This run uses the IHP SG13G2 PDK with a modified .lib file. The gates' delay, capacitance and power values were changed, so the results differ from those of the original IHP SG13G2. The other PDK files (.lef, .gds, wire RC) are unchanged.

==> src/rtl/prog_loader_pkg.sv <==
// prog_loader_pkg
// Shared constants for the islemci program loader: command opcodes, the
// command word field positions and the loader state encoding.
// No ports (package).

package prog_loader_pkg;

  // Command opcodes carried in the top two bits of the CMD word
  localparam logic [1:0] OP_LOAD_IMEM = 2'b00;
  localparam logic [1:0] OP_LOAD_DMEM = 2'b01;
  localparam logic [1:0] OP_RUN       = 2'b10;
  localparam logic [1:0] OP_DUMP      = 2'b11;

  // CMD word layout: opcode in [15:14], base address in the low AW bits
  localparam int CMD_OP_MSB = 15;
  localparam int CMD_OP_LSB = 14;

  // Loader states, kept as plain constants so older tools can read them
  typedef logic [2:0] state_t;
  localparam state_t ST_IDLE     = 3'd0;
  localparam state_t ST_CMD      = 3'd1;
  localparam state_t ST_LEN      = 3'd2;
  localparam state_t ST_LOAD     = 3'd3;
  localparam state_t ST_RUN      = 3'd4;
  localparam state_t ST_DUMP_RD  = 3'd5;
  localparam state_t ST_DUMP_OUT = 3'd6;

endpackage

==> src/rtl/prog_loader_if.sv <==
// prog_loader_if
// Bundles every non-clock signal of the program loader: the command/data
// input stream, the Imem/Dmem write ports, the core run handshake, the dump
// output stream and the status flags.
// Modports:
//   master - the loader itself (drives memories, core valid_in, dump stream)
//   slave  - the environment (feeds commands, memories, core, dump sink)

interface prog_loader_if #(
  parameter int AW = 8,
  parameter int DW = 16
);

  logic          in_valid;
  logic          in_ready;
  logic [DW-1:0] in_data;

  logic          imem_we;
  logic [AW-1:0] imem_addr;
  logic [DW-1:0] imem_wdata;

  logic          dmem_we;
  logic [AW-1:0] dmem_addr;
  logic [DW-1:0] dmem_wdata;
  logic [DW-1:0] dmem_rdata;

  logic          proc_valid_in;
  logic          proc_valid_out;

  logic          out_valid;
  logic          out_ready;
  logic [DW-1:0] out_data;
  logic          out_last;

  logic          busy;
  logic          err;

  modport master (
    input  in_valid, in_data, dmem_rdata, proc_valid_out, out_ready,
    output in_ready, imem_we, imem_addr, imem_wdata,
           dmem_we, dmem_addr, dmem_wdata, proc_valid_in,
           out_valid, out_data, out_last, busy, err
  );

  modport slave (
    output in_valid, in_data, dmem_rdata, proc_valid_out, out_ready,
    input  in_ready, imem_we, imem_addr, imem_wdata,
           dmem_we, dmem_addr, dmem_wdata, proc_valid_in,
           out_valid, out_data, out_last, busy, err
  );

endinterface

==> src/rtl/run_watchdog.sv <==
// run_watchdog
// Loadable down-counter that bounds how long the core may run.
// Ports:
//   clk, rst   - clock, synchronous active-high reset
//   load_i     - reload the counter with TIMEOUT
//   en_i       - count down one step per cycle while high
//   expired_o  - one-cycle pulse on the last permitted cycle

module run_watchdog #(
  parameter int TIMEOUT = 4096
) (
  input  logic clk,
  input  logic rst,
  input  logic load_i,
  input  logic en_i,
  output logic expired_o
);

  localparam int CW = $clog2(TIMEOUT + 1);

  logic [CW-1:0] cnt_q, cnt_d;

  // Reload wins over counting; the counter parks at zero so the expiry
  // pulse cannot repeat until the next reload.
  always_comb begin
    cnt_d = cnt_q;
    if (load_i) begin
      cnt_d = CW'(TIMEOUT);
    end else if (en_i && (cnt_q != '0)) begin
      cnt_d = cnt_q - CW'(1);
    end
  end

  // Counter register
  always_ff @(posedge clk) begin
    if (rst) begin
      cnt_q <= '0;
    end else begin
      cnt_q <= cnt_d;
    end
  end

  // Firing while the count reads 1 makes the run last exactly TIMEOUT cycles
  assign expired_o = en_i && (cnt_q == CW'(1));

endmodule

==> src/rtl/prog_loader.sv <==
// prog_loader
// Load-run-dump front end for the islemci core. Two-word commands (CMD then
// LEN) arrive on the input stream: LOAD_IMEM/LOAD_DMEM write LEN payload words
// from the base address, RUN pulses the core handshake until it reports done
// (or the watchdog trips), DUMP streams a Dmem window back out.
// Optional build macro: PROG_LOADER_CHECKSUM_EN appends a running sum of all
// loaded words as one extra word after every non-empty dump.
// Ports:
//   clk, rst - clock, synchronous active-high reset
//   bus      - prog_loader_if master: in_*, imem_*, dmem_*, proc_valid_*,
//              out_*, busy, err

module prog_loader
  import prog_loader_pkg::*;
#(
  parameter int AW          = 8,
  parameter int DW          = 16,
  parameter int RUN_TIMEOUT = 4096
) (
  input logic           clk,
  input logic           rst,
  prog_loader_if.master bus
);

  state_t        state_q, state_d;
  logic [1:0]    op_q, op_d;
  logic [AW-1:0] ptr_q, ptr_d;
  logic [DW-1:0] rem_q, rem_d;
  logic          imemWe_q, imemWe_d;
  logic [AW-1:0] imemAddr_q, imemAddr_d;
  logic [DW-1:0] imemWdata_q, imemWdata_d;
  logic          dmemWe_q, dmemWe_d;
  logic [AW-1:0] dmemAddr_q, dmemAddr_d;
  logic [DW-1:0] dmemWdata_q, dmemWdata_d;
  logic          procValid_q, procValid_d;
  logic          outValid_q, outValid_d;
  logic [DW-1:0] outData_q, outData_d;
  logic          outLast_q, outLast_d;
  logic          inReady_q, inReady_d;
  logic          busy_q, busy_d;
  logic          err_q, err_d;
  logic          inAcc;
  logic          wdLoad;
  logic          wdExpired;
`ifdef PROG_LOADER_CHECKSUM_EN
  logic [DW-1:0] csum_q, csum_d;
  logic          sumPhase_q, sumPhase_d;
`endif

  assign inAcc = bus.in_valid && inReady_q;

  run_watchdog #(.TIMEOUT(RUN_TIMEOUT)) u_watchdog (
    .clk       (clk),
    .rst       (rst),
    .load_i    (wdLoad),
    .en_i      (state_q == ST_RUN),
    .expired_o (wdExpired)
  );

  // Main sequencer. Every output is a register, so this block computes the
  // next value of each one; write enables default low to give one-cycle pulses.
  always_comb begin
    state_d     = state_q;
    op_d        = op_q;
    ptr_d       = ptr_q;
    rem_d       = rem_q;
    imemWe_d    = 1'b0;
    imemAddr_d  = imemAddr_q;
    imemWdata_d = imemWdata_q;
    dmemWe_d    = 1'b0;
    dmemAddr_d  = dmemAddr_q;
    dmemWdata_d = dmemWdata_q;
    procValid_d = procValid_q;
    outValid_d  = outValid_q;
    outData_d   = outData_q;
    outLast_d   = outLast_q;
    err_d       = err_q;
    wdLoad      = 1'b0;
`ifdef PROG_LOADER_CHECKSUM_EN
    csum_d      = csum_q;
    sumPhase_d  = sumPhase_q;
`endif
    case (state_q)
      ST_IDLE: state_d = ST_CMD;
      ST_CMD: begin
        if (inAcc) begin
          op_d    = bus.in_data[CMD_OP_MSB:CMD_OP_LSB];
          ptr_d   = bus.in_data[AW-1:0];
          state_d = ST_LEN;
        end
      end
      ST_LEN: begin
        if (inAcc) begin
          rem_d = bus.in_data;
          if (op_q == OP_RUN) begin
            state_d     = ST_RUN;
            procValid_d = 1'b1;
            wdLoad      = 1'b1;
          end else if (bus.in_data == '0) begin
            state_d = ST_CMD;
          end else if (op_q == OP_DUMP) begin
            // ptr runs one address ahead of dmem_addr during a dump
            state_d    = ST_DUMP_RD;
            dmemAddr_d = ptr_q;
            ptr_d      = ptr_q + AW'(1);
          end else begin
            state_d = ST_LOAD;
          end
        end
      end
      ST_LOAD: begin
        if (inAcc) begin
          if (op_q == OP_LOAD_IMEM) begin
            imemWe_d    = 1'b1;
            imemAddr_d  = ptr_q;
            imemWdata_d = bus.in_data;
          end else begin
            dmemWe_d    = 1'b1;
            dmemAddr_d  = ptr_q;
            dmemWdata_d = bus.in_data;
          end
`ifdef PROG_LOADER_CHECKSUM_EN
          csum_d = csum_q + bus.in_data;
`endif
          ptr_d = ptr_q + AW'(1);
          rem_d = rem_q - DW'(1);
          if (rem_q == DW'(1)) begin
            state_d = ST_CMD;
          end
        end
      end
      ST_RUN: begin
        // A completion seen on the same cycle as expiry counts as success
        if (bus.proc_valid_out) begin
          procValid_d = 1'b0;
          state_d     = ST_CMD;
        end else if (wdExpired) begin
          procValid_d = 1'b0;
          err_d       = 1'b1;
          state_d     = ST_CMD;
        end
      end
      ST_DUMP_RD: state_d = ST_DUMP_OUT;
      ST_DUMP_OUT: begin
        if (!outValid_q) begin
          // First DUMP_OUT cycle: read data for dmem_addr is now valid
          outValid_d = 1'b1;
          outData_d  = bus.dmem_rdata;
`ifdef PROG_LOADER_CHECKSUM_EN
          outLast_d  = 1'b0;
`else
          outLast_d  = (rem_q == DW'(1));
`endif
        end else if (bus.out_ready) begin
`ifdef PROG_LOADER_CHECKSUM_EN
          if (sumPhase_q) begin
            outValid_d = 1'b0;
            outLast_d  = 1'b0;
            sumPhase_d = 1'b0;
            state_d    = ST_CMD;
          end else if (rem_q == DW'(1)) begin
            // Keep out_valid up and swap in the checksum as the final word
            outData_d  = csum_q;
            outLast_d  = 1'b1;
            sumPhase_d = 1'b1;
          end else begin
            outValid_d = 1'b0;
            rem_d      = rem_q - DW'(1);
            dmemAddr_d = ptr_q;
            ptr_d      = ptr_q + AW'(1);
            state_d    = ST_DUMP_RD;
          end
`else
          outValid_d = 1'b0;
          outLast_d  = 1'b0;
          if (rem_q == DW'(1)) begin
            state_d = ST_CMD;
          end else begin
            rem_d      = rem_q - DW'(1);
            dmemAddr_d = ptr_q;
            ptr_d      = ptr_q + AW'(1);
            state_d    = ST_DUMP_RD;
          end
`endif
        end
      end
      default: state_d = ST_IDLE;
    endcase
  end

  // Status flags are registered from the next state so they line up with it
  assign inReady_d = (state_d == ST_CMD) || (state_d == ST_LEN) || (state_d == ST_LOAD);
  assign busy_d    = (state_d != ST_IDLE);

  // State and output registers; reset abandons any operation in flight
  always_ff @(posedge clk) begin
    if (rst) begin
      state_q     <= ST_IDLE;
      op_q        <= '0;
      ptr_q       <= '0;
      rem_q       <= '0;
      imemWe_q    <= 1'b0;
      imemAddr_q  <= '0;
      imemWdata_q <= '0;
      dmemWe_q    <= 1'b0;
      dmemAddr_q  <= '0;
      dmemWdata_q <= '0;
      procValid_q <= 1'b0;
      outValid_q  <= 1'b0;
      outData_q   <= '0;
      outLast_q   <= 1'b0;
      inReady_q   <= 1'b0;
      busy_q      <= 1'b0;
      err_q       <= 1'b0;
`ifdef PROG_LOADER_CHECKSUM_EN
      csum_q      <= '0;
      sumPhase_q  <= 1'b0;
`endif
    end else begin
      state_q     <= state_d;
      op_q        <= op_d;
      ptr_q       <= ptr_d;
      rem_q       <= rem_d;
      imemWe_q    <= imemWe_d;
      imemAddr_q  <= imemAddr_d;
      imemWdata_q <= imemWdata_d;
      dmemWe_q    <= dmemWe_d;
      dmemAddr_q  <= dmemAddr_d;
      dmemWdata_q <= dmemWdata_d;
      procValid_q <= procValid_d;
      outValid_q  <= outValid_d;
      outData_q   <= outData_d;
      outLast_q   <= outLast_d;
      inReady_q   <= inReady_d;
      busy_q      <= busy_d;
      err_q       <= err_d;
`ifdef PROG_LOADER_CHECKSUM_EN
      csum_q      <= csum_d;
      sumPhase_q  <= sumPhase_d;
`endif
    end
  end

  assign bus.in_ready      = inReady_q;
  assign bus.imem_we       = imemWe_q;
  assign bus.imem_addr     = imemAddr_q;
  assign bus.imem_wdata    = imemWdata_q;
  assign bus.dmem_we       = dmemWe_q;
  assign bus.dmem_addr     = dmemAddr_q;
  assign bus.dmem_wdata    = dmemWdata_q;
  assign bus.proc_valid_in = procValid_q;
  assign bus.out_valid     = outValid_q;
  assign bus.out_data      = outData_q;
  assign bus.out_last      = outLast_q;
  assign bus.busy          = busy_q;
  assign bus.err           = err_q;

endmodule

==> src/flat_wrapper.sv <==
// flat-port wrapper written by rule: the top's interface ports become plain ports
module prog_loader_flat import prog_loader_pkg::*;
#(
  parameter int AW          = 8,
  parameter int DW          = 16,
  parameter int RUN_TIMEOUT = 4096
)
  (clk, rst, bus_in_valid, bus_in_data, bus_dmem_rdata, bus_proc_valid_out, bus_out_ready, bus_in_ready, bus_imem_we, bus_imem_addr, bus_imem_wdata, bus_dmem_we, bus_dmem_addr, bus_dmem_wdata, bus_proc_valid_in, bus_out_valid, bus_out_data, bus_out_last, bus_busy, bus_err);
  prog_loader_if #(.AW(AW), .DW(DW)) bus_i ();
  input logic clk;
  input logic rst;
  input wire logic [$bits(bus_i.in_valid)-1:0] bus_in_valid;
  input wire logic [$bits(bus_i.in_data)-1:0] bus_in_data;
  input wire logic [$bits(bus_i.dmem_rdata)-1:0] bus_dmem_rdata;
  input wire logic [$bits(bus_i.proc_valid_out)-1:0] bus_proc_valid_out;
  input wire logic [$bits(bus_i.out_ready)-1:0] bus_out_ready;
  output wire logic [$bits(bus_i.in_ready)-1:0] bus_in_ready;
  output wire logic [$bits(bus_i.imem_we)-1:0] bus_imem_we;
  output wire logic [$bits(bus_i.imem_addr)-1:0] bus_imem_addr;
  output wire logic [$bits(bus_i.imem_wdata)-1:0] bus_imem_wdata;
  output wire logic [$bits(bus_i.dmem_we)-1:0] bus_dmem_we;
  output wire logic [$bits(bus_i.dmem_addr)-1:0] bus_dmem_addr;
  output wire logic [$bits(bus_i.dmem_wdata)-1:0] bus_dmem_wdata;
  output wire logic [$bits(bus_i.proc_valid_in)-1:0] bus_proc_valid_in;
  output wire logic [$bits(bus_i.out_valid)-1:0] bus_out_valid;
  output wire logic [$bits(bus_i.out_data)-1:0] bus_out_data;
  output wire logic [$bits(bus_i.out_last)-1:0] bus_out_last;
  output wire logic [$bits(bus_i.busy)-1:0] bus_busy;
  output wire logic [$bits(bus_i.err)-1:0] bus_err;
  assign bus_i.in_valid = bus_in_valid;
  assign bus_i.in_data = bus_in_data;
  assign bus_i.dmem_rdata = bus_dmem_rdata;
  assign bus_i.proc_valid_out = bus_proc_valid_out;
  assign bus_i.out_ready = bus_out_ready;
  assign bus_in_ready = bus_i.in_ready;
  assign bus_imem_we = bus_i.imem_we;
  assign bus_imem_addr = bus_i.imem_addr;
  assign bus_imem_wdata = bus_i.imem_wdata;
  assign bus_dmem_we = bus_i.dmem_we;
  assign bus_dmem_addr = bus_i.dmem_addr;
  assign bus_dmem_wdata = bus_i.dmem_wdata;
  assign bus_proc_valid_in = bus_i.proc_valid_in;
  assign bus_out_valid = bus_i.out_valid;
  assign bus_out_data = bus_i.out_data;
  assign bus_out_last = bus_i.out_last;
  assign bus_busy = bus_i.busy;
  assign bus_err = bus_i.err;
  prog_loader #(.AW(AW), .DW(DW), .RUN_TIMEOUT(RUN_TIMEOUT)) u_core (.clk(clk), .rst(rst), .bus(bus_i));
endmodule
==> config.mk <==
export PLATFORM = ihp-sg13g2
export DESIGN_NAME = prog_loader_flat
export DESIGN_NICKNAME = d
export VERILOG_FILES = /design/src/rtl/prog_loader_pkg.sv /design/src/rtl/prog_loader_if.sv /design/src/rtl/run_watchdog.sv /design/src/rtl/prog_loader.sv /design/src/flat_wrapper.sv
export SDC_FILE = /design/constraint.sdc
export NUM_CORES = 1
export LEC_CHECK = 0
export BUFFER_PORTS_ARGS = -buffer_cell sg13g2_buf_4
export CAP_MARGIN = 20
export CORE_ASPECT_RATIO = 0.6
export CORE_MARGIN = 30
export CORE_UTILIZATION = 50
export CTS_CLUSTER_DIAMETER = 80
export DETAILED_ROUTE_END_ITERATION = 10
export LIB_FILES = /design/modified/sg13g2_stdcell_typ_1p20V_25C.lib
export PLACE_DENSITY_LB_ADDON = 0.2
export RECOVER_POWER = 100
export REMOVE_ABC_BUFFERS = 1
export SYNTH_ARGS = -nofsm -noshare
export SYNTH_HDL_FRONTEND = slang
export SYNTH_SLANG_ARGS = --single-unit
==> constraint.sdc <==
create_clock -name clk -period 1.2 [get_ports clk]
set_clock_uncertainty 0.2 [all_clocks]
set_input_delay 0.06 -clock clk [delete_from_list [all_inputs] [get_ports clk]]
set_output_delay 0.06 -clock clk [all_outputs]
set_load 0.1 [all_outputs]
==> ihp-sg13g2_excerpts/config.mk <==
# Some lines of ihp-sg13g2/config.mk
# A value set with ?= is a default, which the design's own settings replace.
export DONT_USE_CELLS += \
sg13g2_lgcp_1 \
sg13g2_sighold \
sg13g2_slgcp_1 \
sg13g2_dfrbp_2
export CORE_MARGIN ?= 17.5
export PLACE_DENSITY ?= 0.65
export MIN_ROUTING_LAYER    ?= Metal2
export MAX_ROUTING_LAYER    ?= Metal5
==> ihp-sg13g2_excerpts/tech.lef <==
# Some lines of ihp-sg13g2/lef/sg13g2_tech.lef
LAYER Metal2
  TYPE ROUTING ;
  DIRECTION VERTICAL ;
  PITCH 0.48 ;
  WIDTH 0.20 ;
END Metal2
LAYER Metal3
  TYPE ROUTING ;
  DIRECTION HORIZONTAL ;
  PITCH 0.42 ;
  WIDTH 0.20 ;
END Metal3
LAYER Metal4
  TYPE ROUTING ;
  DIRECTION VERTICAL ;
  PITCH 0.48 ;
  WIDTH 0.20 ;
END Metal4
LAYER Metal5
  TYPE ROUTING ;
  DIRECTION HORIZONTAL ;
  PITCH 0.42 ;
  WIDTH 0.20 ;
END Metal5
# Some lines of ihp-sg13g2/lef/sg13g2_stdcell.lef
SITE CoreSite
  CLASS CORE ;
  SIZE 0.48 BY 3.78 ;
END CoreSite
==> ihp-sg13g2_excerpts/setRC.tcl <==
# Some lines of ihp-sg13g2/setRC.tcl
# kohm/um and pF/um, for estimates until the routed wires are extracted.
set_layer_rc -layer Metal2 -resistance 2.53519E-03 -capacitance 1.69121E-04
set_layer_rc -layer Metal3 -resistance 1.54329E-03 -capacitance 1.82832E-04
set_layer_rc -layer Metal4 -resistance 6.31424E-04 -capacitance 1.66454E-04
set_layer_rc -layer Metal5 -resistance 6.84051E-04 -capacitance 8.57431E-05
set_wire_rc -signal -resistance 2.07259E-03 -capacitance 1.73072E-04
set_wire_rc -clock -resistance 2.48603E-03 -capacitance 1.44812E-04
==> ihp-sg13g2_excerpts/modified/cells.lib <==
/* modified .lib: these are not the original PDK's values */
/* Excerpt of the modified library that the flow read. Cells: for some kinds of gate, the type with
   the most total area after synthesis (run 1). Some cells of the worst setup path after synthesis
   (run 1) are included. Delay tables are given for some arcs of that path, cut to the rows and
   columns near its slews and loads. The other tables are samples, cut to their first index points.
   Other cells, attributes and tables are omitted. */
/* /design/modified/sg13g2_stdcell_typ_1p20V_25C.lib (modified) */
library (sg13g2_stdcell_typ_1p20V_25C) {
  delay_model : table_lookup;
  capacitive_load_unit (1,pf);
  leakage_power_unit : "1pW";
  time_unit : "1ns";
  voltage_unit : "1V";
  nom_voltage : 1.2;
  power_lut_template (POWER_7x7ds1) {
    variable_1 : input_transition_time;
    variable_2 : total_output_net_capacitance;
  }
  lu_table_template (TIMING_DELAY_7x7ds1) {
    variable_1 : input_net_transition;
    variable_2 : total_output_net_capacitance;
  }
  power_lut_template (passive_POWER_7x1ds1) {
    variable_1 : input_transition_time;
  }
  cell (sg13g2_a21oi_1) {
    area : 9.072;
    cell_leakage_power : 235.823;
    pin (Y) {
      direction : "output";
      function : "!((A1*A2)+B1)";
      timing () {
        related_pin : "A2";
        timing_sense : negative_unate;
        timing_type : combinational;
        cell_rise (TIMING_DELAY_7x7ds1) {
          index_1 ("0.0186, 0.0966");
          index_2 ("0.001, 0.0234, 0.039");
          values ( \
            "0.0510993, 0.173399, 0.257422", \
            "0.0773058, 0.204262, 0.288416" \
          );
        }
      }
      internal_power () {
        related_pin : "B1";
        rise_power (POWER_7x7ds1) {
          index_1 ("0.0186, 0.0966");
          index_2 ("0.001, 0.0234");
          values ( \
            "0.0025355, 0.00304138", \
            "0.00246829, 0.00276001" \
          );
        }
      }
    }
    pin (A1) {
      direction : "input";
      capacitance : 0.00379754;
    }
    pin (A2) {
      direction : "input";
      capacitance : 0.00384236;
    }
    pin (B1) {
      direction : "input";
      capacitance : 0.00362665;
    }
  }
  cell (sg13g2_and2_1) {
    area : 9.072;
    cell_leakage_power : 165.132;
    pin (X) {
      direction : "output";
      function : "(A*B)";
      timing () {
        related_pin : "A";
        timing_sense : positive_unate;
        timing_type : combinational;
        cell_rise (TIMING_DELAY_7x7ds1) {
          index_1 ("0.0186, 0.0966");
          index_2 ("0.001, 0.0234, 0.039");
          values ( \
            "0.0457453, 0.0932066, 0.123362", \
            "0.0679562, 0.116089, 0.146192" \
          );
        }
      }
    }
    pin (A) {
      direction : "input";
      capacitance : 0.0030765;
    }
    pin (B) {
      direction : "input";
      capacitance : 0.00306871;
    }
  }
  cell (sg13g2_buf_8) {
    area : 23.5872;
    cell_leakage_power : 1316.11;
    pin (X) {
      direction : "output";
      function : "A";
      timing () {
        related_pin : "A";
        timing_sense : positive_unate;
        timing_type : combinational;
        cell_fall (TIMING_DELAY_7x7ds1) {
          index_1 ("0.0186, 0.0966, 0.174");
          index_2 ("0.001, 0.1872");
          values ( \
            "0.0592584, 0.120869", \
            "0.0941861, 0.156934", \
            "0.117441, 0.182223" \
          );
        }
      }
    }
    pin (A) {
      direction : "input";
      capacitance : 0.0110499;
    }
  }
  cell (sg13g2_dfrbpq_1) {
    area : 48.9888;
    cell_leakage_power : 878.088;
    pin (Q) {
      direction : "output";
      function : "IQ";
      timing () {
        related_pin : "CLK";
        timing_sense : non_unate;
        timing_type : rising_edge;
        cell_rise (TIMING_DELAY_7x7ds1) {
          index_1 ("0.0186, 0.0966");
          index_2 ("0.108, 0.18, 0.3");
          values ( \
            "0.310273, 0.445713, 0.671344", \
            "0.336102, 0.471628, 0.6977" \
          );
        }
      }
    }
    pin (CLK) {
      direction : "input";
      capacitance : 0.00293586;
      internal_power () {
        rise_power (passive_POWER_7x1ds1) {
          index_1 ("0.0186, 0.0966");
          values ( \
            "0.0216517, 0.0208946" \
          );
        }
      }
    }
    pin (D) {
      direction : "input";
      capacitance : 0.0015048;
    }
    pin (RESET_B) {
      direction : "input";
      capacitance : 0.00539186;
    }
    ff (IQ,IQN) {
      clear : "RESET_B'";
      clocked_on : "CLK";
      next_state : "D";
    }
  }
  cell (sg13g2_inv_1) {
    area : 5.4432;
    cell_leakage_power : 81.9042;
    pin (Y) {
      direction : "output";
      function : "!(A)";
      timing () {
        related_pin : "A";
        timing_sense : negative_unate;
        timing_type : combinational;
        cell_rise (TIMING_DELAY_7x7ds1) {
          index_1 ("0.0186, 0.0966, 0.174");
          index_2 ("0.001, 0.0234, 0.039");
          values ( \
            "0.0121332, 0.0500892, 0.0756008", \
            "0.0235017, 0.0751536, 0.101682", \
            "0.029181, 0.0950077, 0.12463" \
          );
        }
      }
    }
    pin (A) {
      direction : "input";
      capacitance : 0.00301082;
    }
  }
  cell (sg13g2_mux2_1) {
    area : 18.144;
    cell_leakage_power : 546.873;
    pin (X) {
      direction : "output";
      function : "(!S*A0)+(S*A1)";
      timing () {
        related_pin : "A0";
        timing_sense : positive_unate;
        timing_type : combinational;
        cell_rise (TIMING_DELAY_7x7ds1) {
          index_1 ("0.0186, 0.0966");
          index_2 ("0.001, 0.0234, 0.039");
          values ( \
            "0.0521009, 0.0986729, 0.127947", \
            "0.0755211, 0.122313, 0.15165" \
          );
        }
      }
    }
    pin (A0) {
      direction : "input";
      capacitance : 0.00322544;
    }
    pin (A1) {
      direction : "input";
      capacitance : 0.00334615;
    }
    pin (S) {
      direction : "input";
      capacitance : 0.00585836;
    }
  }
  cell (sg13g2_nand2_1) {
    area : 7.2576;
    cell_leakage_power : 110.494;
    pin (Y) {
      direction : "output";
      function : "!(A*B)";
      internal_power () {
        related_pin : "B";
        rise_power (POWER_7x7ds1) {
          index_1 ("0.0186, 0.0966");
          index_2 ("0.001, 0.0234");
          values ( \
            "0.00347185, 0.00373445", \
            "0.00320033, 0.00349216" \
          );
        }
      }
    }
    pin (A) {
      direction : "input";
      capacitance : 0.00343426;
    }
    pin (B) {
      direction : "input";
      capacitance : 0.00354396;
    }
  }
  cell (sg13g2_nand2b_1) {
    area : 9.072;
    pin (Y) {
      direction : "output";
      function : "!(!A_N*B)";
      timing () {
        related_pin : "A_N";
        timing_sense : positive_unate;
        timing_type : combinational;
        cell_fall (TIMING_DELAY_7x7ds1) {
          index_1 ("0.0186, 0.0966");
          index_2 ("0.001, 0.0234");
          values ( \
            "0.0582648, 0.147578", \
            "0.088218, 0.178083" \
          );
        }
      }
    }
    pin (A_N) {
      direction : "input";
      capacitance : 0.00266819;
    }
    pin (B) {
      direction : "input";
      capacitance : 0.00360019;
    }
  }
  cell (sg13g2_nand3_1) {
    area : 9.072;
    pin (Y) {
      direction : "output";
      function : "!(A*B*C)";
      timing () {
        related_pin : "C";
        timing_sense : negative_unate;
        timing_type : combinational;
        cell_fall (TIMING_DELAY_7x7ds1) {
          index_1 ("0.0186, 0.0966");
          index_2 ("0.001, 0.0234, 0.039");
          values ( \
            "0.0531505, 0.179037, 0.265462", \
            "0.0770904, 0.2081, 0.294988" \
          );
        }
      }
    }
    pin (A) {
      direction : "input";
      capacitance : 0.00342693;
    }
    pin (B) {
      direction : "input";
      capacitance : 0.00358129;
    }
    pin (C) {
      direction : "input";
      capacitance : 0.00354521;
    }
  }
  cell (sg13g2_nor2_1) {
    area : 7.2576;
    cell_leakage_power : 169.993;
    pin (Y) {
      direction : "output";
      function : "!(A+B)";
      timing () {
        related_pin : "A";
        timing_sense : negative_unate;
        timing_type : combinational;
        cell_rise (TIMING_DELAY_7x7ds1) {
          index_1 ("0.0186, 0.0966");
          index_2 ("0.001, 0.0234, 0.039");
          values ( \
            "0.0260077, 0.107209, 0.162872", \
            "0.0406786, 0.126505, 0.182355" \
          );
        }
      }
    }
    pin (A) {
      direction : "input";
      capacitance : 0.00340556;
    }
    pin (B) {
      direction : "input";
      capacitance : 0.00326935;
    }
  }
  cell (sg13g2_o21ai_1) {
    area : 9.072;
    cell_leakage_power : 210.222;
    pin (Y) {
      direction : "output";
      function : "!((A1+A2)*B1)";
      timing () {
        related_pin : "A1";
        timing_sense : negative_unate;
        timing_type : combinational;
        cell_rise (TIMING_DELAY_7x7ds1) {
          index_1 ("0.0186, 0.0966, 0.174");
          index_2 ("0.001, 0.0234, 0.039");
          values ( \
            "0.0360944, 0.120759, 0.178731", \
            "0.0514881, 0.138257, 0.196383", \
            "0.0614974, 0.153233, 0.211571" \
          );
        }
      }
    }
    pin (A1) {
      direction : "input";
      capacitance : 0.00380985;
    }
    pin (A2) {
      direction : "input";
      capacitance : 0.00377488;
    }
    pin (B1) {
      direction : "input";
      capacitance : 0.00362688;
    }
  }
  cell (sg13g2_or2_1) {
    area : 9.072;
    cell_leakage_power : 226.343;
    pin (X) {
      direction : "output";
      function : "(A+B)";
      timing () {
        related_pin : "A";
        timing_sense : positive_unate;
        timing_type : combinational;
        cell_rise (TIMING_DELAY_7x7ds1) {
          index_1 ("0.0186, 0.0966, 0.174");
          index_2 ("0.001, 0.0234, 0.039");
          values ( \
            "0.0563667, 0.122341, 0.165774", \
            "0.0935304, 0.160028, 0.203514", \
            "0.117497, 0.184864, 0.228309" \
          );
        }
      }
    }
    pin (A) {
      direction : "input";
      capacitance : 0.00283906;
    }
    pin (B) {
      direction : "input";
      capacitance : 0.00264169;
    }
  }
  cell (sg13g2_tiehi) {
    area : 7.2576;
    cell_leakage_power : 122.519;
    pin (L_HI) {
      direction : "output";
      function : "1";
    }
  }
  cell (sg13g2_xnor2_1) {
    area : 14.5152;
    cell_leakage_power : 438.226;
    pin (Y) {
      direction : "output";
      function : "!(A^B)";
      timing () {
        related_pin : "A";
        timing_sense : non_unate;
        timing_type : combinational;
        cell_rise (TIMING_DELAY_7x7ds1) {
          index_1 ("0.0186, 0.0966, 0.174");
          index_2 ("0.001, 0.0234");
          values ( \
            "0.0440608, 0.150996", \
            "0.0663696, 0.177052", \
            "0.0802282, 0.199557" \
          );
        }
      }
    }
    pin (A) {
      direction : "input";
      capacitance : 0.00624019;
    }
    pin (B) {
      direction : "input";
      capacitance : 0.00564802;
    }
  }
}
The following results are with the modified .lib, not the original.
[The excerpt's cells in the synthesized netlist (run 1)]
Cells by type
  dfrbpq_1: count 114, area of all instances 5584.7 um^2
  nand2_1: count 145, area of all instances 1052.4 um^2
  a21oi_1: count 92, area of all instances 834.6 um^2
  o21ai_1: count 38, area of all instances 344.7 um^2
  nor2_1: count 43, area of all instances 312.1 um^2
  mux2_1: count 15, area of all instances 272.2 um^2
  nand2b_1: count 18, area of all instances 163.3 um^2
  buf_8: count 6, area of all instances 141.5 um^2
  nand3_1: count 9, area of all instances 81.6 um^2
  or2_1: count 8, area of all instances 72.6 um^2
  inv_1: count 13, area of all instances 70.8 um^2
  and2_1: count 5, area of all instances 45.4 um^2
  xnor2_1: count 3, area of all instances 43.5 um^2
  tiehi: count 1, area of all instances 7.3 um^2
  types not in the excerpt (19): count 140, area of all instances 1490.9 um^2
  total: count 650, area of all instances 10517.5 um^2

[Worst setup path after synthesis (run 1), arc by arc]
No wires, ideal clock.
Start of the path
  path kind: reg-to-reg
  clock arrival at the launching flip-flop: 0.0000 ns
Arc by arc
  dfrbpq_1: pins CLK -> Q, edge in and out rise -> rise, slew at the input 0.0000 ns, output load 0.1156 pF, arc delay 0.3184 ns, output arrival 0.3184 ns
  nand2_1: pins A -> Y, edge in and out rise -> fall, slew at the input 0.3216 ns, output load 0.0101 pF, arc delay 0.1414 ns, output arrival 0.4598 ns
  a21o_1: pins A2 -> X, edge in and out fall -> fall, slew at the input 0.1105 ns, output load 0.0109 pF, arc delay 0.1530 ns, output arrival 0.6129 ns
  a21oi_1: pins A2 -> Y, edge in and out fall -> rise, slew at the input 0.0474 ns, output load 0.0037 pF, arc delay 0.0757 ns, output arrival 0.6886 ns
  nand3_1: pins C -> Y, edge in and out rise -> fall, slew at the input 0.0557 ns, output load 0.0109 pF, arc delay 0.1210 ns, output arrival 0.8096 ns
  buf_8: pins A -> X, edge in and out fall -> fall, slew at the input 0.1064 ns, output load 0.0277 pF, arc delay 0.1062 ns, output arrival 0.9158 ns
  buf_8: pins A -> X, edge in and out fall -> fall, slew at the input 0.0272 ns, output load 0.0347 pF, arc delay 0.0743 ns, output arrival 0.9900 ns
  nand2b_1: pins A_N -> Y, edge in and out fall -> fall, slew at the input 0.0270 ns, output load 0.0038 pF, arc delay 0.0726 ns, output arrival 1.0627 ns
  a21oi_1: pins A2 -> Y, edge in and out fall -> rise, slew at the input 0.0364 ns, output load 0.0015 pF, arc delay 0.0598 ns, output arrival 1.1225 ns
At the end point
  data arrival time: 1.1225 ns
  data required time: 0.9144 ns
  setup slack: -0.2081 ns

The following results are with the modified .lib, not the original.
==> summary.md, run 1 <==
| Metric | Value |
|---|---|
| Tapcell Cnt | `0` |
| Vias in the first global route | `around 6100` |
| Vias per cell | `5.88` |
| DRC viols | `0` |
| Largest net degree at the start of global routing | `17` |
| Req. time, crit path | `~1.3 ns` |
| Top-count cell post-synth | `nand2_1` |
| Overall power | `20.5 mW` |
| Post-DP Area | `between 0.01 and 0.015 mm²` |
| Post-synth top area share | `53.1%` |
| Multi-input gate area | `0.00477 mm²` |
| R2r worst-path depth | `8` |
| H-tree levels | `5` |
| Count of input and output buffers | `108` |
| Clock Power Share | `42.0%` |
| Cell Area, Synth | `0.0105 mm²` |
| Mapped Cells | `650` |
| Worst EP arrival | `1.38 ns` |
| Most frequent cells after synthesis | `nand2_1 (145), dfrbpq_1 (114), a21oi_1 (92)` |
| Setup tns final | `-2.79 ns` |
| Slew margin rel. | `89.5%` |
| Register area share after synthesis | `53.1%` |
| Final setup fails | `53` |
| Least-Margin Pin Slew | `0.264 ns` |
| RSZ-0062 raised after global routing | `true` |
| Initial Util | `51.4%` |
| Switch Pwr | `2.59 mW` |
| Share of cells above drive strength 1 | `27.7%` |
| GP Congestion | `about 0.54` |
| Largest family of logic cells by synthesized area | `simple AND/OR/NAND/NOR gates` |
| Worst setup startpoint | `u_core.state_q[2]` |
| Post-DP HPWL | `20.4 mm` |
| Clock Latency Late Sink | `0.38 ns` |
| Initial DRC count | `546` |
| CP Max Fanout | `7` |
| Max-Cap Viols | `0` |
| CTS tree | `built` |
| Post-synthesis simple-gate area fraction | `24.4%` |
| Remaining antenna violation count | `0` |
| Minimum clock period after layout | `around 1.3 ns` |
| Overflow after GRT | `0` |
| Compound-cell area share of the yosys netlist | `13.7%` |
| P_int | `17.9 mW` |
| Post-synthesis mux area share | `2.59%` |
| Sequential power share | `50.7%` |
| Core area | `0.0205 mm²` |
| Hold slack | `-0.00197 ns` |
| Top_reg_cell synth | `dfrbpq_1` |
| Nets | `1122` |
| #FFs+latches synth | `between 100 and 150` |
| Fill count | `around 710` |
| Worst VDD drop | `18.6 mV` |
| Die ar. | `0.0426 mm²` |
| Unique masters post-synth | `33` |
| Net Sw Frac | `12.6%` |
| Clk buf depth | `3` |
| Final period util | `108%` |
| Syn-to-layout area delta | `60.9%` |
| Clock-pin slew on the worst setup and hold paths | `0.02 ns` |
| Inserted Diodes | `0` |
| Area leader, netlist | `dfrbpq_1` |
| Cell area after layout | `0.0169 mm²` |
| Xor and xnor area share after synthesis | `0.828%` |
| DRT Pass-1 Iters | `5` |
| Pins over their fanout limit | `1` |
| R2r setup slk | `-0.1 ns` |
| Hold path start | `bus_in_valid` |
| RR Endpoint | `u_core.u_watchdog.cnt_q[11]` |
| First-pass GRT wire length | `43.5 mm` |
| CTS Sinks | `114` |
| # rows | `29` |
| TritonCTS Buffers | `49` |
| Fmax | `0.772 GHz` |
| CP endpoint kind | `register` |
| Top Ports | `~110` |
| Combinational Power Share | `about 7.3%` |
| Width of the die | `between 200 and 250 µm` |
| Synth warnings | `1` |
| Hold Violations, Final | `1` |
| Antenna violations before repair | `0` |
| Critical R2R Launch | `u_core.state_q[2]` |
| Clock Root Buffer | `buf_8` |
| Depth of the worst hold-timing path | `7` |
| Via count | `approximately 6500` |
| Failing checks | `hold timing, fanout limit, setup timing` |
| Die Span Y | `between 150 and 200 µm` |
| Pre-CTS WS | `-0.197 ns` |
| Hold path endpoint | `u_core.bus.dmem_addr[0]` |
| Overall Global Routing Usage | `8.91%` |
| Detailed Route WL | `31.9 mm` |
| Avg Inst Size Synth | `16.2 µm²` |
| Routed len/inst | `29.1 µm` |
| Storage cell area | `about 0.0056 mm²` |
| Largest cells by area after synthesis | `dfrbpq_1 (53%), nand2_1 (10%), a21oi_1 (7.9%)` |
| Final Max Tran Viols | `0` |
| Startpoint Class | `register` |
| Power per cell area | `1210 mW/mm²` |
| Hold/Removal Path Class | `in -> reg` |
| Pleak | `771 nW` |
| Outcome | `finished, violations left` |
| Setup CP Type | `reg -> reg` |
| Worst setup margin | `-0.0957 ns` |
## final cells by class
cell class                 instances  share of cell area, %
timing repair buffer             315                   24.1
inverter                          13                  0.418
multi-input combinational        478                   28.2
clock inverter                    14                  0.450
clock buffer                      49                   8.89
sequential                       114                   33.1
tie                              114                   4.89
## timing repair
item / in CTS / in global routing
hold buffers: 48 / 1
endpoints found under the hold margin: 114 / 6
resized for setup: 18 / 115
setup buffers: 4 / 27
pin swaps: 21 / 52
setup endpoints to repair: 78 / 98
## power groups by stage
stage               sequential [mW]  clock (mW)  combinational, mW
floorplan                      10.5           0              0.547
global placement               10.4           0               1.09
detailed placement             10.4           0               1.12
CTS                            10.4        8.55               1.33
global route                   10.4        8.80               1.56
finish                         10.4        8.61               1.49
## metrics by stage
step / utilization [%] / std cells
after floorplan: - / 719
after global placement: 66.3 / 955
after detailed placement: 66.3 / 955
after CTS: 78.4 / 1070
after global routing: 82.7 / 1097
final: 82.7 / 1097
## routing by layer
metal | vias to the layer above | wire, µm | part of all wire (%) | global-route usage (%)
Metal4 | 9 | 2250 | 7.1 | 0.115
Metal1 | 3075 | - | - | -
Metal2 | 3030 | 17200 | 54 | 24.0
Metal5 | - | 65 | 0.20 | 0
Metal3 | 336 | 12400 | 39 | 13.0
## how the worst max path moves through the flow
stage                                       end  slack [ns]  depth (start not counted)
global placement                u_core.ptr_q[3]       -0.23                          8
floorplan                       u_core.rem_q[0]       -1.11                          6
global route                   u_core.rem_q[14]       -0.14                          8
CTS                             u_core.rem_q[5]       -0.08                          7
detailed placement              u_core.ptr_q[3]       -0.20                          8
finish              u_core.u_watchdog.cnt_q[11]        -0.1                          8
## worst max-delay path, stage by stage, from the launching register on
cell      delay (ns)
dfrbpq_2        0.16
buf_1           0.07
buf_2           0.08
nand2b_1        0.07
nor4_2          0.13
nand3_1         0.14
nor3_1          0.11
nand2_1         0.11
a21oi_1         0.12
## placed cells by master (no fill, tap or decap), types with 6 or more instances in the layout
| master | count |
|---|---|
| a21oi_1 | 67 |
| a21oi_2 | 25 |
| a22oi_1 | 14 |
| buf_1 | 109 |
| buf_16 | 20 |
| buf_2 | 17 |
| buf_4 | 117 |
| buf_8 | 53 |
| dfrbpq_1 | 109 |
| dlygate4sd3_1 | 48 |
| inv_1 | 27 |
| mux2_1 | 15 |
| nand2_1 | 104 |
| nand2_2 | 43 |
| nand2b_1 | 17 |
| nand3_1 | 9 |
| nor2_1 | 40 |
| nor2b_1 | 17 |
| nor3_1 | 19 |
| nor4_1 | 6 |
| nor4_2 | 9 |
| o21ai_1 | 38 |
| or2_1 | 8 |
| tiehi | 114 |
## registers in the layout, summed over array words and instances, names as in the netlist
register / count
u_core.bus.busy: 1
u_core.bus.dmem_addr: 8
u_core.bus.dmem_wdata: 16
u_core.bus.dmem_we: 1
u_core.bus.err: 1
u_core.bus.imem_addr: 8
u_core.bus.imem_wdata: 16
u_core.bus.imem_we: 1
u_core.bus.in_ready: 1
u_core.bus.out_data: 16
u_core.bus.out_last: 1
u_core.bus.out_valid: 1
u_core.bus.proc_valid_in: 1
u_core.op_q: 2
u_core.ptr_q: 8
u_core.rem_q: 16
u_core.state_q: 3
u_core.u_watchdog.cnt_q: 13
## kinds of logic after synthesis
family                    Yosys count
AOI/OAI and AO/OA                 152
xor gates and xnor gates            6
buffers and inverters              57
DFF                               114
muxes                              15
other                               1
and+or+nand+nor                   305
Power figures use the tool's default switching activity.
==> inputs of run 2 (changes only) <==
--- a/config.mk
+++ b/config.mk
@@ -16,6 +16,7 @@
 export PLACE_DENSITY_LB_ADDON = 0.2
 export RECOVER_POWER = 100
 export REMOVE_ABC_BUFFERS = 1
+export SKIP_CTS_REPAIR_TIMING = 1
 export SYNTH_ARGS = -nofsm -noshare
 export SYNTH_HDL_FRONTEND = slang
 export SYNTH_SLANG_ARGS = --single-unit
The following results are with the modified .lib, not the original.
==> run 2 against run 1 <==
Against the previous run: the flow still finishes with violations (hold timing, fanout limit, setup timing); cell count shrank 1.4%; worst hold slack worse by 0.20 ns; sequential share of layout area increased by 1.8 points; critical path type unchanged; largest cell class unchanged.
==> summary.md, run 2 (synthesis results as in run 1) <==
| Metric | Value |
|---|---|
| Outcome | `finished, violations left (unchanged)` |
| Failing checks | `hold timing, fanout limit, setup timing (unchanged)` |
| Critical R2R Launch | `u_core.bus.in_ready (was u_core.state_q[2])` |
| Metal3 wire len | `12.0 mm (was 12.4 mm)` |
| Pins over their fanout limit | `1 (unchanged)` |
| Remaining antenna violation count | `0 (unchanged)` |
| Post-DP HPWL | `20.4 mm (unchanged)` |
| Antenna violations before repair | `0 (unchanged)` |
| Nets | `1107 (was 1122)` |
| DRT Pass-1 Iters | `6 (was 5)` |
| Worst EP arrival | `1.37 ns (was 1.38 ns)` |
| Metal2 Use GR | `20.6% (was 24.0%)` |
| CP endpoint kind | `register (unchanged)` |
| Buf/Inv on CP | `3 (was 2)` |
| Core area | `0.0205 mm² (unchanged)` |
| Final Max Tran Viols | `0 (unchanged)` |
| Width of the die | `247 µm (unchanged)` |
| Sequential power share | `51.1% (was 50.7%)` |
| Clock Power Share | `42.0% (about the same)` |
| Fmax | `0.779 GHz (was 0.772 GHz)` |
| Worst setup margin | `-0.0829 ns (was -0.0957 ns)` |
| Commonest cells after routing, fill and taps aside | `nand2_1 (124), tiehi (114), dfrbpq_1 (110), buf_1 (107) (was buf_4 (117), tiehi (114), buf_1 (109), dfrbpq_1 (109), nand2_1 (104))` |
| Worst VDD drop | `26.2 mV (was 18.6 mV)` |
| Syn-to-layout area delta | `52.6% (was 60.9%)` |
| Startpoint Class | `register (unchanged)` |
| Hold slack | `-0.199 ns (was -0.00197 ns)` |
| Tapcell Cnt | `0 (unchanged)` |
| GP Congestion | `0.535 (unchanged)` |
| Hold/Removal Path Class | `in -> reg (unchanged)` |
| Inserted Diodes | `0 (unchanged)` |
| Hold Violations, Final | `11 (was 1)` |
| CP Max Fanout | `5 (was 7)` |
| Top Usage Layer GRT | `Metal2 (unchanged)` |
| Most common cell after layout, fill and taps aside | `nand2_1 (was buf_4)` |
| Vias in the first global route | `5806 (was 6108)` |
| Net Sw Frac | `12.3% (was 12.6%)` |
| CTS Sinks | `114 (unchanged)` |
| R2r setup slk | `-0.08 ns (was -0.1 ns)` |
| Final Util | `78.4% (was 82.7%)` |
| Count of input and output buffers | `108 (unchanged)` |
| Die Span Y | `172 µm (unchanged)` |
| Pleak | `803 nW (was 771 nW)` |
| Critical-path cell list | `buf_1, nand2_2, buf_1, buf_1, or3_1, a21oi_1, a21oi_1, nand3b_1, a21oi_1 (was buf_1, buf_2, nand2b_1, nor4_2, nand3_1, nor3_1, nand2_1, a21oi_1)` |
| Crit path max-delay family | `buffers and inverters (was simple AND/OR/NAND/NOR gates)` |
| Final setup fails | `44 (was 53)` |
| Clock-pin slew on the worst setup and hold paths | `0.02 ns (about the same)` |
| Final period util | `107% (was 108%)` |
| RSZ-0062 raised after global routing | `true (unchanged)` |
| Hold path endpoint | `u_core.rem_q[1] (was u_core.bus.dmem_addr[0])` |
| # rows | `29 (unchanged)` |
| Overall Global Routing Usage | `8.10% (was 8.91%)` |
| Max-Cap Viols | `0 (unchanged)` |
| Die ar. | `0.0426 mm² (unchanged)` |
| Least-Margin Pin Slew | `0.402 ns (was 0.264 ns)` |
| Detailed Route WL | `29.0 mm (was 31.9 mm)` |
| Overall power | `20.3 mW (was 20.5 mW)` |
| Switch Pwr | `2.50 mW (was 2.59 mW)` |
| First-pass GRT wire length | `39.7 mm (was 43.5 mm)` |
| Metal3 usage | `12.7% (was 13.0%)` |
| P_int | `17.8 mW (was 17.9 mW)` |
| Minimum clock period after layout | `1.28 ns (was 1.30 ns)` |
| Top Ports | `109 (unchanged)` |
| Slew margin rel. | `84.0% (was 89.5%)` |
| CP max stage delay | `0.14 ns (was 0.16 ns)` |
| Clock Root Buffer | `buf_8 (unchanged)` |
| Initial Util | `51.4% (unchanged)` |
| Hold path start | `rst (was bus_in_valid)` |
| Clock Latency Late Sink | `0.38 ns (about the same)` |
| Setup CP Type | `reg -> reg (unchanged)` |
| Share of cells above drive strength 1 | `22.9% (was 27.7%)` |
| Critical path's slowest cell | `buf_1 (was dfrbpq_2)` |
| Routed len/inst | `26.8 µm (was 29.1 µm)` |
| RR Endpoint | `u_core.bus.in_ready (was u_core.u_watchdog.cnt_q[11])` |
| Req. time, crit path | `1.29 ns (was 1.28 ns)` |
| Vias per cell | `5.64 (was 5.88)` |
| Power per cell area | `1270 mW/mm² (was 1210 mW/mm²)` |
| WP depth | `9 (was 8)` |
| Largest net degree at the start of global routing | `17 (unchanged)` |
| H-tree levels | `5 (unchanged)` |
| Clk buf depth | `3 (unchanged)` |
| Overflow after GRT | `0 (unchanged)` |
| GR Util Metal4 | `0.115% (unchanged)` |
| Setup tns final | `-1.39 ns (was -2.79 ns)` |
| TritonCTS Buffers | `49 (unchanged)` |
| Via count | `6101 (was 6450)` |
| DRC viols | `0 (unchanged)` |
| CTS tree | `built (unchanged)` |
| Metal2 Wirelength | `15.8 mm (was 17.2 mm)` |
| Initial DRC count | `448 (was 546)` |
| Detail Route Metal4 WL | `1.10 mm (was 2.25 mm)` |
| Depth of the worst hold-timing path | `3 (was 7)` |
| Combinational Power Share | `6.9% (was 7.3%)` |
| R2r worst-path depth | `9 (was 8)` |
| Pre-CTS WS | `-0.197 ns (unchanged)` |
==> run 2: cell count changes in the layout (fill, tap and decap cells not counted), moves of 6 or more <==
cell | previous run | this run
nand2_2 | 43 | 23
buf_4 | 117 | 48
nand2_1 | 104 | 124
a21oi_2 | 25 | 11
buf_8 | 53 | 47
buf_2 | 17 | 81
a21oi_1 | 67 | 81
==> run 2: area by class of cell <==
type                       count  area (µm²)
timing repair buffer         300        3410
tie                          114         827
clock inverter                14        76.2
sequential                   114        5590
fill                         847        4420
multi-input combinational    478        4560
inverter                      13        70.8
clock buffer                  49        1500
==> run 2: routing by layer <==
layer	share of wire, %	vias to the layer above
Metal5	0	-
Metal4	3.8	0
Metal3	42	214
Metal2	55	2836
Metal1	-	3051
==> run 2: power groups by stage <==
| stage | logic [mW] | clock network [mW] | registers (mW) |
|---|---|---|---|
| 6_report | 1.40 | 8.55 | 10.4 |
| 5_1_grt | 1.47 | 8.78 | 10.4 |
| 4_1_cts | 1.13 | 8.55 | 10.4 |
| 3_5_place_dp | 1.12 | 0 | 10.4 |
| 3_3_place_gp | 1.09 | 0 | 10.4 |
| 2_1_floorplan | 0.547 | 0 | 10.5 |
==> run 2: worst min-delay path, stage by stage <==
cell,delay [ns]
buf_4,0.09
buf_1,0.13
nor2_1,0.05
==> run 2: worst max path at each step <==
stage	from	slack, ns	endpoint
3_3_place_gp	bus_in_data[0]	-0.23	u_core.ptr_q[3]
3_5_place_dp	bus_in_data[0]	-0.20	u_core.ptr_q[3]
4_1_cts	u_core.state_q[2]	-0.14	u_core.rem_q[0]
2_1_floorplan	u_core.bus.out_valid	-1.11	u_core.rem_q[0]
5_1_grt	u_core.bus.in_ready	-0.16	u_core.bus.in_ready
6_report	u_core.bus.in_ready	-0.08	u_core.bus.in_ready
==> run 2: stage by stage <==
stage,instance area [µm²],cells
6_report,16000,1082
5_1_grt,16000,1082
4_1_cts,15100,1018
3_5_place_dp,13600,955
3_3_place_gp,13600,955
2_1_floorplan,10800,719
==> inputs of run 3 (changes only) <==
--- a/config.mk
+++ b/config.mk
@@ -13,6 +13,7 @@
 export CTS_CLUSTER_DIAMETER = 80
 export DETAILED_ROUTE_END_ITERATION = 10
 export LIB_FILES = /design/modified/sg13g2_stdcell_typ_1p20V_25C.lib
+export MAX_ROUTING_LAYER = Metal4
 export PLACE_DENSITY_LB_ADDON = 0.2
 export RECOVER_POWER = 100
 export REMOVE_ABC_BUFFERS = 1
The following results are with the modified .lib, not the original.
==> run 3 against run 2 <==
Against the previous run: the run still ends with hold timing, fanout limit, setup timing unresolved; largest cell class unchanged; routed wire length rose by 0.50%; final area about the same; utilization hardly changed; total power about the same; critical endpoint unchanged.
==> summary.md, run 3 (synthesis results as in run 1) <==
| Metric | Value |
|---|---|
| Antenna violations before repair | `0 (unchanged)` |
| RSZ-0062 raised after global routing | `true (unchanged)` |
| Tapcell Cnt | `0 (unchanged)` |
| Pins over their fanout limit | `1 (unchanged)` |
| GP Congestion | `0.666 (was 0.535)` |
| Power per cell area | `1270 mW/mm² (about the same)` |
| Fill count | `852 (was 847)` |
| Routed len/inst | `26.9 µm (was 26.8 µm)` |
| Worst VDD drop | `26.1 mV (was 26.2 mV)` |
| Metal3 usage | `12.8% (was 12.7%)` |
| Inserted Diodes | `0 (unchanged)` |
| # rows | `29 (unchanged)` |
| Storage cell area | `0.00559 mm² (unchanged)` |
| Critical R2R Launch | `u_core.bus.in_ready (unchanged)` |
| CP endpoint kind | `register (unchanged)` |
| Clock Root Buffer | `buf_8 (unchanged)` |
| R2r setup slk | `-0.1 ns (was -0.08 ns)` |
| Req. time, crit path | `1.29 ns (about the same)` |
| Clock Latency Late Sink | `0.38 ns (about the same)` |
| Largest net degree at the start of global routing | `17 (unchanged)` |
| Hold path start | `rst (unchanged)` |
| Final setup fails | `55 (was 44)` |
| Core area | `0.0205 mm² (unchanged)` |
| Overflow after GRT | `0 (unchanged)` |
| Clk buf depth | `3 (unchanged)` |
| Hold slack | `-0.206 ns (was -0.199 ns)` |
| First-pass GRT wire length | `39.8 mm (was 39.7 mm)` |
| Critical path's slowest cell | `buf_1 (unchanged)` |
| TritonCTS Buffers | `49 (unchanged)` |
| Critical-path cell list | `buf_1, nand2_1, buf_1, buf_2, or3_1, a21oi_1, a21oi_1, nand3b_1, a21oi_1 (was buf_1, nand2_2, buf_1, buf_1, or3_1, a21oi_1, a21oi_1, nand3b_1, a21oi_1)` |
| Most Frequent Cell on Critical Path | `a21oi_1` |
| Hold/Removal Path Class | `in -> reg (unchanged)` |
| Post-DP HPWL | `20.4 mm (unchanged)` |
| Overall Global Routing Usage | `11.3% (was 8.10%)` |
| Metal2 Use GR | `20.4% (was 20.6%)` |
| Failing checks | `hold timing, fanout limit, setup timing (unchanged)` |
| H-tree levels | `5 (unchanged)` |
| Final Util | `78.4% (about the same)` |
| Die ar. | `0.0426 mm² (unchanged)` |
| Setup CP Type | `reg -> reg (unchanged)` |
| Startpoint Class | `register (unchanged)` |
| Slew margin rel. | `83.6% (was 84.0%)` |
| Final Max Tran Viols | `0 (unchanged)` |
| R2r worst-path depth | `9 (unchanged)` |
| Setup tns final | `-2.05 ns (was -1.39 ns)` |
| Final period util | `108% (was 107%)` |
| Die Span Y | `172 µm (unchanged)` |
| Minimum clock period after layout | `1.30 ns (was 1.28 ns)` |
| Initial Util | `51.4% (unchanged)` |
| Metal3 wire len | `12.1 mm (was 12.0 mm)` |
| Most common cell after layout, fill and taps aside | `nand2_1 (unchanged)` |
| Final non-filler cell total | `1082 (unchanged)` |
| CTS tree | `built (unchanged)` |
| DRT Pass-1 Iters | `5 (was 6)` |
| RR Endpoint | `u_core.bus.in_ready (unchanged)` |
| Top Usage Layer GRT | `Metal2 (unchanged)` |
| Multi-input gate area | `0.00456 mm² (about the same)` |
| Top Ports | `109 (unchanged)` |
| Pleak | `801 nW (was 803 nW)` |
| Initial DRC count | `429 (was 448)` |
| Outcome | `finished, violations left (unchanged)` |
| GR Util Metal4 | `0.115% (unchanged)` |
| Worst EP arrival | `1.39 ns (was 1.37 ns)` |
| Max-Cap Viols | `0 (unchanged)` |
| Vias per cell | `5.65 (was 5.64)` |
| Remaining antenna violation count | `0 (unchanged)` |
| Width of the die | `247 µm (unchanged)` |
| Count of input and output buffers | `108 (unchanged)` |
| Worst setup margin | `-0.0969 ns (was -0.0829 ns)` |
| CP max stage delay | `0.14 ns (about the same)` |
| Hold path endpoint | `u_core.rem_q[1] (unchanged)` |
| Commonest cells after routing, fill and taps aside | `nand2_1 (126), tiehi (114), dfrbpq_1 (110), buf_1 (105), buf_2 (83) (was nand2_1 (124), tiehi (114), dfrbpq_1 (110), buf_1 (107))` |
| Dpl cells | `955 (unchanged)` |
| Via count | `6114 (was 6101)` |
| Share of cells above drive strength 1 | `22.9% (unchanged)` |
| Detail Route Metal4 WL | `1.04 mm (was 1.10 mm)` |
| CP Max Fanout | `4 (was 5)` |
| Least-Margin Pin Slew | `0.410 ns (was 0.402 ns)` |
| Detailed Route WL | `29.1 mm (was 29.0 mm)` |
| Metal2 Wirelength | `16.0 mm (was 15.8 mm)` |
| Depth of the worst hold-timing path | `3 (unchanged)` |
| Clock-pin slew on the worst setup and hold paths | `0.02 ns (about the same)` |
| Nets | `1107 (unchanged)` |
| DRC viols | `0 (unchanged)` |
| Vias in the first global route | `5847 (was 5806)` |
| CTS Sinks | `114 (unchanged)` |
| Hold Violations, Final | `11 (unchanged)` |
| Syn-to-layout area delta | `52.5% (was 52.6%)` |
| Fmax | `0.771 GHz (was 0.779 GHz)` |
-- run 3: cell count changes in the layout (fill, tap and decap cells not counted) --
| cell | previous run | this run |
|---|---|---|
| nand2_1 | 124 | 126 |
| buf_1 | 107 | 105 |
| nand2_2 | 23 | 21 |
| buf_2 | 81 | 83 |
-- run 3: worst max-delay path by stage --
stage | cells after the start | to | start | slack, ns
after floorplan | 6 | u_core.rem_q[0] | u_core.bus.out_valid | -1.11
final | 9 | u_core.bus.in_ready | u_core.bus.in_ready | -0.1
after global placement | 8 | u_core.ptr_q[3] | bus_in_data[0] | -0.23
after global routing | 9 | u_core.bus.in_ready | u_core.bus.in_ready | -0.17
after CTS | 7 | u_core.rem_q[0] | u_core.state_q[2] | -0.14
after detailed placement | 8 | u_core.ptr_q[3] | bus_in_data[0] | -0.20
-- run 3: cell type report --
cell class,instances,area share (%)
multi-input cells,478,28.4
flip-flops and latches,114,34.9
repair buffers,300,21.3
inverters,13,0.441
clock inverters,14,0.475
clock buffers,49,9.38
tie cells,114,5.16
-- run 3: routing by layer --
layer	vias up	part of all wire [%]
Metal1	3048	-
Metal3	199	42
Metal5	-	0
Metal4	0	3.6
Metal2	2867	55
-- run 3: critical path, delay by kind of cell, from the launching register on --
kind                   cells  cell delay, ns
AO/OA/AOI/OAI              3            0.28
buffers and inverters      3            0.32
flip-flops                 1            0.13
AND/OR/NAND/NOR            3            0.28
-- run 3: power by group --
group	switching, mW	internal, mW	total [mW]
sequential	0.0642	10.3	10.4
combinational	0.617	0.786	1.40
clock	1.82	6.73	8.54
total	2.50	17.8	20.3
-- run 3: metrics by stage --
step / hold WS, ns / power (mW) / cell area (µm²) / worst slack (ns)
after floorplan: -0.106 / 11.0 / 10800 / -1.11
after global placement: -0.000494 / 11.5 / 13600 / -0.229
after detailed placement: -0.00417 / 11.6 / 13600 / -0.197
after CTS: -0.383 / 20.0 / 15100 / -0.142
after global routing: -0.207 / 20.6 / 16000 / -0.171
final: -0.206 / 20.3 / 16000 / -0.0969
